### src/rtl/rw_stage_registered.sv
// Registered register-write stage: captures the MA->RW bundle, selects writeback
// data and destination, and tracks halt and retired-instruction count.
module rw_stage_registered #(
    parameter int unsigned DATA_W   = 32,
    parameter int unsigned REG_AW   = 4,
    parameter int unsigned CTRL_W   = 22,
    parameter int unsigned RD_LSB   = 22,
    parameter int unsigned RA_INDEX = 15,
    parameter int unsigned PC_STEP  = 4,
    parameter int unsigned LD_BIT   = 1,
    parameter int unsigned CALL_BIT = 8,
    parameter int unsigned WB_BIT   = 6,
    parameter logic [4:0]  HALT_OPC = 5'b11111,
    parameter int unsigned CNT_W    = 32
) (
    input  logic              clk,
    input  logic              reset,
    input  logic              in_valid,
    input  logic              in_flush,
    input  logic [DATA_W-1:0] in_pc,
    input  logic [DATA_W-1:0] in_ld_result,
    input  logic [DATA_W-1:0] in_alu_result,
    input  logic [31:0]       in_ir,
    input  logic [CTRL_W-1:0] in_ctrl,
    output logic              rw_valid,
    output logic              rw_wb_en,
    output logic [REG_AW-1:0] rw_rd,
    output logic [DATA_W-1:0] rw_data,
    output logic [DATA_W-1:0] rw_pc,
    output logic              halted,
    output logic [CNT_W-1:0]  retired_count
);

    logic              r_valid;
    logic              r_wb_en;
    logic [REG_AW-1:0] r_rd;
    logic [DATA_W-1:0] r_data;
    logic [DATA_W-1:0] r_pc;
    logic              r_halted;
    logic [CNT_W-1:0]  r_count;

    logic              w_capture;
    logic              w_is_ld;
    logic              w_is_call;
    logic              w_is_wb;
    logic              w_is_halt;
    logic [DATA_W-1:0] w_ret_addr;
    logic [DATA_W-1:0] w_wb_data;
    logic [REG_AW-1:0] w_wb_rd;
    logic              w_unused;

    // Decode of the incoming bundle; call outranks load for data selection.
    always_comb begin
        w_capture  = in_valid & ~in_flush & ~r_halted;
        w_is_ld    = in_ctrl[LD_BIT];
        w_is_call  = in_ctrl[CALL_BIT];
        w_is_wb    = in_ctrl[WB_BIT];
        w_is_halt  = (in_ir[31:27] == HALT_OPC);
        w_ret_addr = in_pc + DATA_W'(PC_STEP);
        w_wb_data  = in_alu_result;
        if (w_is_call) begin
            w_wb_data = w_ret_addr;
        end else if (w_is_ld) begin
            w_wb_data = in_ld_result;
        end
        w_wb_rd = w_is_call ? REG_AW'(RA_INDEX) : in_ir[RD_LSB +: REG_AW];
    end

    // Only a subset of the instruction word and control bus is consumed here.
    assign w_unused = ^{in_ir, in_ctrl};

    always_ff @(posedge clk) begin
        if (reset) begin
            r_valid  <= 1'b0;
            r_wb_en  <= 1'b0;
            r_rd     <= '0;
            r_data   <= '0;
            r_pc     <= '0;
            r_halted <= 1'b0;
            r_count  <= '0;
        end else if (w_capture) begin
            r_valid <= 1'b1;
            r_wb_en <= w_is_wb & ~w_is_halt;
            r_rd    <= w_wb_rd;
            r_data  <= w_wb_data;
            r_pc    <= in_pc;
            if (w_is_halt) begin
                r_halted <= 1'b1;
            end
            if (r_count != {CNT_W{1'b1}}) begin
                r_count <= r_count + CNT_W'(1);
            end
        end else begin
            // Bubble: payload registers hold, strobes drop.
            r_valid <= 1'b0;
            r_wb_en <= 1'b0;
        end
    end

    assign rw_valid      = r_valid;
    assign rw_wb_en      = r_wb_en;
    assign rw_rd         = r_rd;
    assign rw_data       = r_data;
    assign rw_pc         = r_pc;
    assign halted        = r_halted;
    assign retired_count = r_count;

endmodule
### config.mk
export PLATFORM = ihp-sg13g2
export DESIGN_NAME = rw_stage_registered
export DESIGN_NICKNAME = d
export VERILOG_FILES = /design/src/rtl/rw_stage_registered.sv
export SDC_FILE = /design/constraint.sdc
export NUM_CORES = 1
export LEC_CHECK = 0
export ABC_AREA = 1
export BUFFER_PORTS_ARGS = -buffer_cell sg13g2_buf_2
export CAP_MARGIN = 5
export CORE_MARGIN = 24
export CORE_UTILIZATION = 55
export CTS_BUF_LIST = sg13g2_buf_4 sg13g2_buf_8
export CTS_CLUSTER_SIZE = 7
export DETAILED_ROUTE_END_ITERATION = 10
export PLACE_DENSITY = 0.92
export SYNTH_ARGS = -nofsm -noshare
export SYNTH_HDL_FRONTEND = slang
export SYNTH_SLANG_ARGS = --single-unit
export TNS_END_PERCENT = 50
### constraint.sdc
create_clock -name clk -period 4.3 [get_ports clk]
set_clock_uncertainty 0.05 [all_clocks]
set_input_delay 0.86 -clock clk [delete_from_list [all_inputs] [get_ports clk]]
set_output_delay 0.86 -clock clk [all_outputs]
set_load 0.05 [all_outputs]
==> results of run 1 <==
## power by group
group	total, mW	switching [mW]	internal (mW)
Sequential	1.38	0.0200	1.36
Combinational	0.320	0.215	0.105
Clock	0.525	0.238	0.287
Total	2.22	0.473	1.75
## cell families (layout without fill, tap and decap cells)
family,Yosys count,in the layout,share of synthesized area [%]
simple gates,257,257,20.6
mux,22,22,3.79
compound gates,210,210,18.4
xor+xnor,5,5,0.689
other cells,1,103,0.0689
buf+inv,121,372,8.59
flops,103,103,47.9
## critical path, delay by kind of cell, from the launching register on
family / cells / cell delay, ps
flip-flops: 1 / 230
AND/OR/NAND/NOR: 25 / 2500
buffers and inverters: 3 / 530
## layout by cell type (no fill, tap or decap), types with 16 or more instances in the layout
cell      netlist  layout
a21oi_1       129     129
buf_1          39      57
buf_2           0     214
buf_8           2      16
dfrbpq_1      103     103
inv_1          74      83
mux2_1         22      22
nand2_1        97      97
nand3_1        41      41
nor2_1         48      48
o21ai_1        74      74
tiehi           1     103
## cell type report
type | count | area, um2 | share of cell area, %
clock inverters | 9 | 49.0 | 0.361
flip-flops and latches | 103 | 5050 | 37.2
clock buffers | 17 | 392 | 2.89
repair buffers | 271 | 2360 | 17.3
tie cells | 103 | 748 | 5.50
multi-input cells | 494 | 4580 | 33.7
inverters | 75 | 410 | 3.02
## flip-flops by register name, indices dropped and copies added (netlist names)
| name | cells |
|---|---|
| halted | 1 |
| retired_count | 32 |
| rw_data | 32 |
| rw_pc | 32 |
| rw_rd | 4 |
| rw_valid | 1 |
| rw_wb_en | 1 |
## final timing paths
check	end	depth (start not counted)	from	slack [ps]
setup reg to reg	retired_count[5]	28	retired_count[0]	880
setup / recovery	retired_count[5]	28	retired_count[0]	880
hold / removal	rw_pc[0]	2	rw_pc[0]	240
hold reg to reg	rw_pc[0]	2	rw_pc[0]	240
## metrics by stage
stage / hold WS (ps) / setup slack [ps]
finish: 235 / 880
global route: 256 / 519
CTS: 238 / 901
detailed placement: 227 / 768
global placement: 227 / 868
floorplan: 363 / 1350
## layer usage
metal	track usage [%]	share of wire (%)
Metal5	0	0.13
Metal4	0	2.5
Metal3	15.6	44
Metal2	25.4	54
==> results.sh, run 1 <==
export IMPL_report_power_total_mw=2.22
export IMPL_core_area_um2=18300
export IMPL_die_w_um=186
export IMPL_setup_worst_path_class="register to register"
export IMPL_fin_util_pct=74.3
export IMPL_finalMaxSlewViolations=0
export IMPL_synth_area_per_cell_um2=14.7
export IMPL_grt_first_pass_wirelength_um=38500
export IMPL_post_cts_resized=0
export IMPL_drtAntennaViolNets=0
export IMPL_peak_ir_drop_on_the_vdd_network_mv=4.81
export IMPL_gpl_final_weighted_congestion=0.609
export IMPL_synth_seq_area_share_pct=47.9
export IMPL_final_design_area_no_fill_um2=13600
export IMPL_synthesis_area_um2=10500
export IMPL_cpPeakStageDelay_ps=240
export IMPL_yosys_area_top_type_share_pct=47.9
export IMPL_fanout_violations=1
export IMPL_yosys_top_cells_area="dfrbpq_1 48%, a21oi_1 11%, nand2_1 6.7%"
export IMPL_wire_length_the_detailed_router_placed_on_metal2_um=14100
export IMPL_count_of_yosys_warnings_during_synthesis=1
export IMPL_final_period_minus_worst_setup_slack_ps=3420
export IMPL_num_tap_cells=0
export IMPL_timing_hold_violations_final=0
export IMPL_relSlewSlack_pct=89.1
export IMPL_drv_max_cap_violation_count=0
export IMPL_detailedRoute_firstIterationViolations=230
export IMPL_site_rows=35
export IMPL_cts_clk_slew_worst_paths_ps=40
export IMPL_vias=5712
export IMPL_critPathSlowestCell="nand3_1"
export IMPL_clk_insertion_delay_late_ps=340
export IMPL_max_freq_mhz=292
export IMPL_cts_buffers=17
export IMPL_placedInstanceArea_um2=13100
export IMPL_post_synth_top_count_cell="a21oi_1"
export IMPL_ctsRootBufferMaster="buf_4"
export IMPL_clk_path_buf_depth=2
export IMPL_die_area_um2=34800
export IMPL_worst_path_max_fanout=8
export IMPL_vias_per_cell=5.33
export IMPL_synth_ff_type="dfrbpq_1"
export IMPL_outcome="complete, but fails checks"
export IMPL_n_fill_cell=830
export IMPL_die_height_um=186
export IMPL_post_synth_num_cell_types=28
export IMPL_post_route_cells_drive_above_1_share_pct=24.4
export IMPL_grt_pass1_vias=5580
export IMPL_critPathRequiredTime_ps=4480
export IMPL_fin_cells=1072
export IMPL_drtPass1Iterations=4
export IMPL_grt_overflow=0
export IMPL_detailedPlacementHpwl_um=21800
export IMPL_wire_per_inst_um=24.4
export IMPL_dr_drc_count=0
export IMPL_synth_ff_latch_count=103
export IMPL_synthTopCellsByCount="129 x a21oi_1, 103 x dfrbpq_1, 97 x nand2_1"
export IMPL_cts_tree="done"
export IMPL_failed_checks="fanout limit"
export IMPL_diodes=0
export IMPL_unrepaired_setup_endpoints_after_global_routing="false"
export IMPL_global_route_usage_total_pct=9.97
export IMPL_fin_tns_setup_ps=0
export IMPL_setup_worst_path_start_class="register"
export IMPL_wl_metal3_um=11400
export IMPL_design_final_nets=1219
export IMPL_post_cts_setup_buffers=0
export IMPL_static_leakage_power_nw=376
export IMPL_syn2layout_area_growth_pct=28.9
export IMPL_finalCritPeriodShare_pct=79.5
export IMPL_initial_core_util_pct=57.6
export IMPL_routed_wl_um=26200
export IMPL_pin_count=257
export IMPL_cts_sinks=103
export IMPL_arrival_ps=3600
export IMPL_setup_viol=0
export IMPL_power_density_nw_per_um2=164
export IMPL_cts_hold_buf=0
export IMPL_worst_hold_path_type="register to register"
export IMPL_placed_cells=1046
export IMPL_detailroute_wirelength_metal4_um=648
export IMPL_synthDominantAreaCellType="dfrbpq_1"
export IMPL_synth_cells=719
export IMPL_placement_io_buffers=214
export IMPL_worstSetupEndpointType="register"
export IMPL_grt_antenna_before_repair=0
export IMPL_transition_time_at_the_pin_with_the_least_slew_margin_ps=273
export IMPL_clock_tree_htree_level_count=4
export IMPL_largest_net_degree_at_the_start_of_global_routing=17
Power figures use the tool's default switching activity.
==> run 2, diff against run 1 <==
--- a/config.mk
+++ b/config.mk
@@ -5,15 +5,15 @@
 export SDC_FILE = /design/constraint.sdc
 export NUM_CORES = 1
 export LEC_CHECK = 0
-export ABC_AREA = 1
+export ABC_AREA = 0
 export BUFFER_PORTS_ARGS = -buffer_cell sg13g2_buf_2
 export CAP_MARGIN = 5
 export CORE_MARGIN = 24
-export CORE_UTILIZATION = 55
+export CORE_UTILIZATION = 52
 export CTS_BUF_LIST = sg13g2_buf_4 sg13g2_buf_8
 export CTS_CLUSTER_SIZE = 7
 export DETAILED_ROUTE_END_ITERATION = 10
-export PLACE_DENSITY = 0.92
+export PLACE_DENSITY = 0.87
 export SYNTH_ARGS = -nofsm -noshare
 export SYNTH_HDL_FRONTEND = slang
 export SYNTH_SLANG_ARGS = --single-unit
==> constraint.sdc (replaced) <==
create_clock -name clk -period 3.4 [get_ports clk]
set_clock_uncertainty 0.05 [all_clocks]
set_input_delay 0.68 -clock clk [delete_from_list [all_inputs] [get_ports clk]]
set_output_delay 0.68 -clock clk [all_outputs]
set_load 0.05 [all_outputs]
==> run 2 against run 1 <==
  * The run still ends with fanout limit unresolved
  * Global-route usage down 0.081 points
  * Clock-buffer cell count unchanged
  * Hold slack lost 0.95 ps
  * Sequential cell count is the same
  * Core utilization fell by 5.1 points
  * Sequential share of layout area shrank 1.3 points
  * Clock power is 30% higher
  * Cell count down 2.1%
  * Area after synthesis is 4.5% higher
  * Non-clock buffer count down 1
  * Sequential power grew 24%
  * Synthesized cell count decreased by 0.97%
  * Critical path type is now input pin to register
  * Largest cell class is now multi-input combinational cells
==> results.sh, run 2 <==
export IMPL_fin_cells=1049
export IMPL_placement_io_buffers=214
export IMPL_report_power_total_mw=2.71
export IMPL_holdWs_ps=234
export IMPL_synth_area_per_cell_um2=15.5
export IMPL_setup_worst_path_class="input pin to register"
export IMPL_post_synth_num_cell_types=34
export IMPL_drtPass1Iterations=5
export IMPL_grt_antenna_before_repair=0
export IMPL_setup_worst_path_start_class="input pin"
export IMPL_netSwitchingFraction_pct=19.6
export IMPL_cts_clk_slew_worst_paths_ps=30
export IMPL_worst_hold_path_type="register to register"
export IMPL_clock_tree_htree_level_count=4
export IMPL_gpl_final_weighted_congestion=0.575
export IMPL_detailedPlacementHpwl_um=23300
export IMPL_synthTopCellsByCount="109 x nand2_1, 103 x dfrbpq_1, 74 x a21oi_1"
export IMPL_comb_power_share_pct=11.8
export IMPL_cts_buffers=17
export IMPL_yosys_top_cells_area="dfrbpq_1 46%, nand2_1 7.2%, mux2_1 6.6%"
export IMPL_multi_input_comb_area_um2=5380
export IMPL_n_fill_cell=1041
export IMPL_peak_ir_drop_on_the_vdd_network_mv=4.33
export IMPL_cts_sinks=103
export IMPL_power_density_nw_per_um2=193
export IMPL_post_synth_top_count_cell="nand2_1"
export IMPL_vias_per_cell=5.73
export IMPL_netSwitchingPower_mw=0.530
export IMPL_post_route_cells_drive_above_1_share_pct=22.9
export IMPL_critPathRequiredTime_ps=3450
export IMPL_yosys_area_top_type_share_pct=45.8
export IMPL_die_area_um2=37500
export IMPL_fin_tns_setup_ps=0
export IMPL_diodes=0
export IMPL_worst_path_max_fanout=8
export IMPL_dr_drc_count=0
export IMPL_synth_seq_area_share_pct=45.8
export IMPL_cts_tree="done"
export IMPL_global_route_usage_total_pct=9.89
export IMPL_wire_per_inst_um=26.8
export IMPL_clockPowerShare_pct=25.1
export IMPL_synth_ff_latch_count=103
export IMPL_placed_cells=1023
export IMPL_worstSetupEndpointType="register"
export IMPL_synth_compound_area_share_pct=12.5
export IMPL_pin_count=257
export IMPL_synth_ff_type="dfrbpq_1"
export IMPL_grt_pass1_vias=5881
export IMPL_seq_power_share_pct=63.0
export IMPL_transition_time_at_the_pin_with_the_least_slew_margin_ps=568
export IMPL_static_leakage_power_nw=461
export IMPL_relSlewSlack_pct=77.3
export IMPL_post_synth_and_or_nand_nor_area_fraction_pct=27.0
export IMPL_drtAntennaViolNets=0
export IMPL_yosys_area_share_xor_xnor_pct=2.77
export IMPL_design_final_nets=1196
export IMPL_grt_overflow=0
export IMPL_grt_first_pass_wirelength_um=41300
export IMPL_fanout_violations=1
export IMPL_unrepaired_setup_endpoints_after_global_routing="false"
export IMPL_vias=6013
export IMPL_num_tap_cells=0
export IMPL_core_area_um2=20300
export IMPL_clk_insertion_delay_late_ps=230
export IMPL_timing_hold_violations_final=0
export IMPL_clk_path_buf_depth=2
export IMPL_post_cts_resized=0
export IMPL_outcome="complete, but fails checks"
export IMPL_finalMaxSlewViolations=0
export IMPL_largest_net_degree_at_the_start_of_global_routing=17
export IMPL_final_common_cell="buf_2"
export IMPL_synth_cells=712
export IMPL_ctsRootBufferMaster="buf_8"
export IMPL_initial_core_util_pct=54.1
export IMPL_setup_viol=0
export IMPL_cts_hold_buf=0
export IMPL_arrival_ps=1970
export IMPL_drv_max_cap_violation_count=0
export IMPL_max_freq_mhz=521
export IMPL_internal_power_mw=2.18
export IMPL_site_rows=37
export IMPL_synthMuxAreaShare_pct=6.59
export IMPL_die_w_um=194
export IMPL_finalCritPeriodShare_pct=56.5
export IMPL_die_height_um=194
export IMPL_failed_checks="fanout limit"
export IMPL_synth_comb_area_leader="simple AND/OR/NAND/NOR gates"
export IMPL_syn2layout_area_growth_pct=27.7
export IMPL_seq_area_um2=5050
export IMPL_synthesis_area_um2=11000
export IMPL_detailedRoute_firstIterationViolations=480
export IMPL_synthDominantAreaCellType="dfrbpq_1"
export IMPL_count_of_yosys_warnings_during_synthesis=1
export IMPL_final_period_minus_worst_setup_slack_ps=1920
export IMPL_post_cts_setup_buffers=0
export IMPL_routed_wl_um=28100
export IMPL_most_common_layout_cells="215 x buf_2, 109 x nand2_1, 103 x dfrbpq_1, 103 x tiehi, 74 x a21oi_1"
[run 2: cell types whose count changed after synthesis, moves of 11 or more]
cell	delta
mux2_1	+18
nor4_1	+13
inv_1	-59
xnor2_1	+18
nor3_1	+18
nor2_2	-12
nor2b_1	+21
o21ai_1	-23
nand4_1	+11
a21oi_1	-55
buf_2	+11
nand2_1	+12
[run 2: worst paths after layout]
check	from	end	slack, ps	cells after the start
setup / recovery	in_pc[4]	rw_data[22]	1480	8
hold / removal	rw_data[15]	rw_data[15]	230	2
setup reg to reg	retired_count[11]	retired_count[27]	1740	5
hold reg to reg	rw_data[15]	rw_data[15]	230	2
[run 2: area by class of cell]
| type | instances | area share, % |
|---|---|---|
| clock buffers | 17 | 2.85 |
| flip-flops and latches | 103 | 35.9 |
| repair buffers | 270 | 16.7 |
| inverters | 15 | 0.581 |
| multi-input cells | 532 | 38.3 |
| tie cells | 103 | 5.32 |
| clock inverters | 9 | 0.348 |
[run 2: per-stage QoR]
stage                     worst slack [ps]  utilization, %  area, um2
after CTS                             1510            69.1      14100
after global placement                1280            66.9      13600
after global routing                  1410            69.1      14100
after detailed placement              1260            66.9      13600
after floorplan                       1580               -      11800
final                                 1480            69.1      14100
[run 2: critical path, cell delays in order]
cell	delay [ps]
buf_2	80
nand4_1	110
buf_1	190
or2_1	220
buf_1	190
nor3_2	230
nand4_1	200
nand3_1	80
[run 2: layer usage]
layer	wire, um	vias up	track usage (%)	part of all wire (%)
Metal2	15200	2701	26.2	54
Metal5	0	-	0	0
Metal1	-	3121	-	-
Metal4	1200	0	0.108	4.3
Metal3	11800	191	14.6	42
[run 2: power by group through the flow]
stage	combinational [mW]	sequential, mW	clock [mW]
after global routing	0.348	1.71	0.741
after detailed placement	0.317	1.72	0
final	0.320	1.71	0.681
after floorplan	0.122	1.79	0
after CTS	0.318	1.71	0.696
after global placement	0.312	1.72	0
[run 2: kinds of logic after synthesis]
kind of cell    count (synthesis)
simple gates                  326
compound gates                145
flops                         103
buf+inv                        76
mux                            40
xor+xnor                       21
other cells                     1
==> run 3, diff against run 2 <==
--- a/config.mk
+++ b/config.mk
@@ -9,11 +9,11 @@
 export BUFFER_PORTS_ARGS = -buffer_cell sg13g2_buf_2
 export CAP_MARGIN = 5
 export CORE_MARGIN = 24
-export CORE_UTILIZATION = 52
+export CORE_UTILIZATION = 47
 export CTS_BUF_LIST = sg13g2_buf_4 sg13g2_buf_8
 export CTS_CLUSTER_SIZE = 7
 export DETAILED_ROUTE_END_ITERATION = 10
-export PLACE_DENSITY = 0.87
+export PLACE_DENSITY = 0.83
 export SYNTH_ARGS = -nofsm -noshare
 export SYNTH_HDL_FRONTEND = slang
 export SYNTH_SLANG_ARGS = --single-unit
==> constraint.sdc (replaced) <==
create_clock -name clk -period 1.69 [get_ports clk]
set_clock_uncertainty 0.05 [all_clocks]
set_input_delay 0.338 -clock clk [delete_from_list [all_inputs] [get_ports clk]]
set_output_delay 0.338 -clock clk [all_outputs]
set_load 0.05 [all_outputs]
==> run 3 against run 2 <==
  * The flow still finishes with violations (fanout limit)
  * Via count decreased by 0.32%
  * Combinational power grew 110%
  * Setup slack worse by 1300 ps
  * Non-clock buffer count rose by 20
  * Sequential cell count unchanged
  * Global-route usage shrank 0.37 points
  * Critical path type is now register to register
  * Cell count increased by 1.9%
  * Sequential power grew 100%
  * Routed wire length up 3.4%
  * Die area rose by 7.9%
  * Register-to-register slack lost 1500 ps
  * Sequential share of layout area is 0.46 points lower
==> results.sh, run 3 (synthesis gave the netlist of run 2 again) <==
export IMPL_outcome="complete, but fails checks"
export IMPL_failed_checks="fanout limit"
export IMPL_gpl_final_weighted_congestion=0.573
export IMPL_final_period_minus_worst_setup_slack_ps=1500
export IMPL_critical_path_top_cell_by_count="or4_1"
export IMPL_transition_time_at_the_pin_with_the_least_slew_margin_ps=314
export IMPL_largest_net_degree_at_the_start_of_global_routing=17
export IMPL_peak_ir_drop_on_the_vdd_network_mv=12.6
export IMPL_ctsRootBufferMaster="buf_8"
export IMPL_syn2layout_area_growth_pct=29.3
export IMPL_cts_tree="done"
export IMPL_dp_slack_ps=67.8
export IMPL_cts_sinks=103
export IMPL_cts_clk_slew_worst_paths_ps=30
export IMPL_initial_core_util_pct=48.9
export IMPL_max_freq_mhz=667
export IMPL_die_w_um=201
export IMPL_die_height_um=201
export IMPL_site_rows=39
export IMPL_crit_chain="nand4_1, or4_1, a21o_1, buf_1, or4_1, a21oi_1"
export IMPL_grt_pass1_vias=6113
export IMPL_vias_per_cell=5.61
export IMPL_dr_drc_count=0
export IMPL_routed_wl_um=29100
export IMPL_global_route_usage_total_pct=9.52
export IMPL_fanout_violations=1
export IMPL_drtPass1Iterations=4
export IMPL_fin_tns_setup_ps=0
export IMPL_die_area_um2=40400
export IMPL_power_density_nw_per_um2=384
export IMPL_grt_overflow=0
export IMPL_finalCritPeriodShare_pct=88.7
export IMPL_drtAntennaViolNets=0
export IMPL_detailedRoute_firstIterationViolations=338
export IMPL_worst_path_max_fanout=6
export IMPL_detailedPlacementHpwl_um=24200
export IMPL_critPathSlowestCell="or4_1"
export IMPL_cts_buffers=17
export IMPL_clock_tree_htree_level_count=4
export IMPL_cts_hold_buf=0
export IMPL_post_cts_resized=0
export IMPL_drv_max_cap_violation_count=0
export IMPL_finalMaxSlewViolations=0
export IMPL_pin_count=257
export IMPL_setup_viol=0
export IMPL_most_common_layout_cells="223 x buf_2, 109 x nand2_1, 103 x dfrbpq_1, 103 x tiehi, 74 x a21oi_1"
export IMPL_post_route_cells_drive_above_1_share_pct=23.4
export IMPL_wire_per_inst_um=27.2
export IMPL_n_fill_cell=1223
export IMPL_grt_first_pass_wirelength_um=42900
export IMPL_timing_hold_violations_final=0
export IMPL_diodes=0
export IMPL_worst_hold_path_type="input pin to register"
export IMPL_relSlewSlack_pct=87.5
export IMPL_final_common_cell="buf_2"
export IMPL_post_cts_setup_buffers=0
export IMPL_grt_antenna_before_repair=0
export IMPL_setup_worst_path_start_class="register"
export IMPL_placement_io_buffers=214
export IMPL_static_leakage_power_nw=581
export IMPL_vias=5994
export IMPL_clk_insertion_delay_late_ps=230
export IMPL_worstSetupEndpointType="register"
export IMPL_final_setup_worst_slack_ps=191
export IMPL_unrepaired_setup_endpoints_after_global_routing="false"
export IMPL_design_final_nets=1216
export IMPL_num_tap_cells=0
export IMPL_core_area_um2=22500
export IMPL_cpPeakStageDelay_ps=300
export IMPL_setup_worst_path_class="register to register"
export IMPL_arrival_ps=1560
export IMPL_clk_path_buf_depth=2
export IMPL_critPathRequiredTime_ps=1750
[run 3: worst max-delay path: cells and delay by family (launching register included)]
family          cells  cell delay [ps]
flops               1              240
compound gates      2              260
buf+inv             1              140
simple gates        3              670
[run 3: cell type report]
class	count	area, um2	share of cell area [%]
sequential	103	5050	35.4
tie	103	748	5.25
clock inverter	9	49.0	0.344
clock buffer	17	401	2.82
multi-input combinational	532	5380	37.8
timing repair buffer	290	2530	17.8
inverter	15	81.6	0.573
[run 3: metrics by stage]
step	power [mW]	instance area (um2)	cells	hold WS [ps]	util, %
2_1_floorplan	3.85	11800	814	358	-
3_3_place_gp	4.11	13800	1043	223	61.3
3_5_place_dp	4.12	13800	1043	231	61.3
4_1_cts	5.49	14200	1069	189	63.3
5_1_grt	5.65	14200	1069	170	63.3
6_report	5.47	14200	1069	206	63.3
[run 3: final timing paths]
| kind | slack (ps) | to | start | cells past startpoint |
|---|---|---|---|---|
| worst max-delay path | 190 | retired_count[14] | retired_count[0] | 6 |
| worst max register to register | 190 | retired_count[14] | retired_count[0] | 6 |
| worst min-delay path | 210 | rw_wb_en | in_ctrl[6] | 2 |
| worst min register to register | 240 | rw_data[15] | rw_data[15] | 2 |
[run 3: routing by layer]
layer	up-vias	global-route usage (%)	wire, um
Metal5	-	0	0
Metal4	0	0.155	742
Metal3	106	14.6	12400
Metal2	2737	24.4	15900
Metal1	3151	-	-
[run 3: report_power, final]
group	switching (mW)	internal, mW
combinational	0.425	0.235
sequential	0.0296	3.40
clock	0.625	0.750
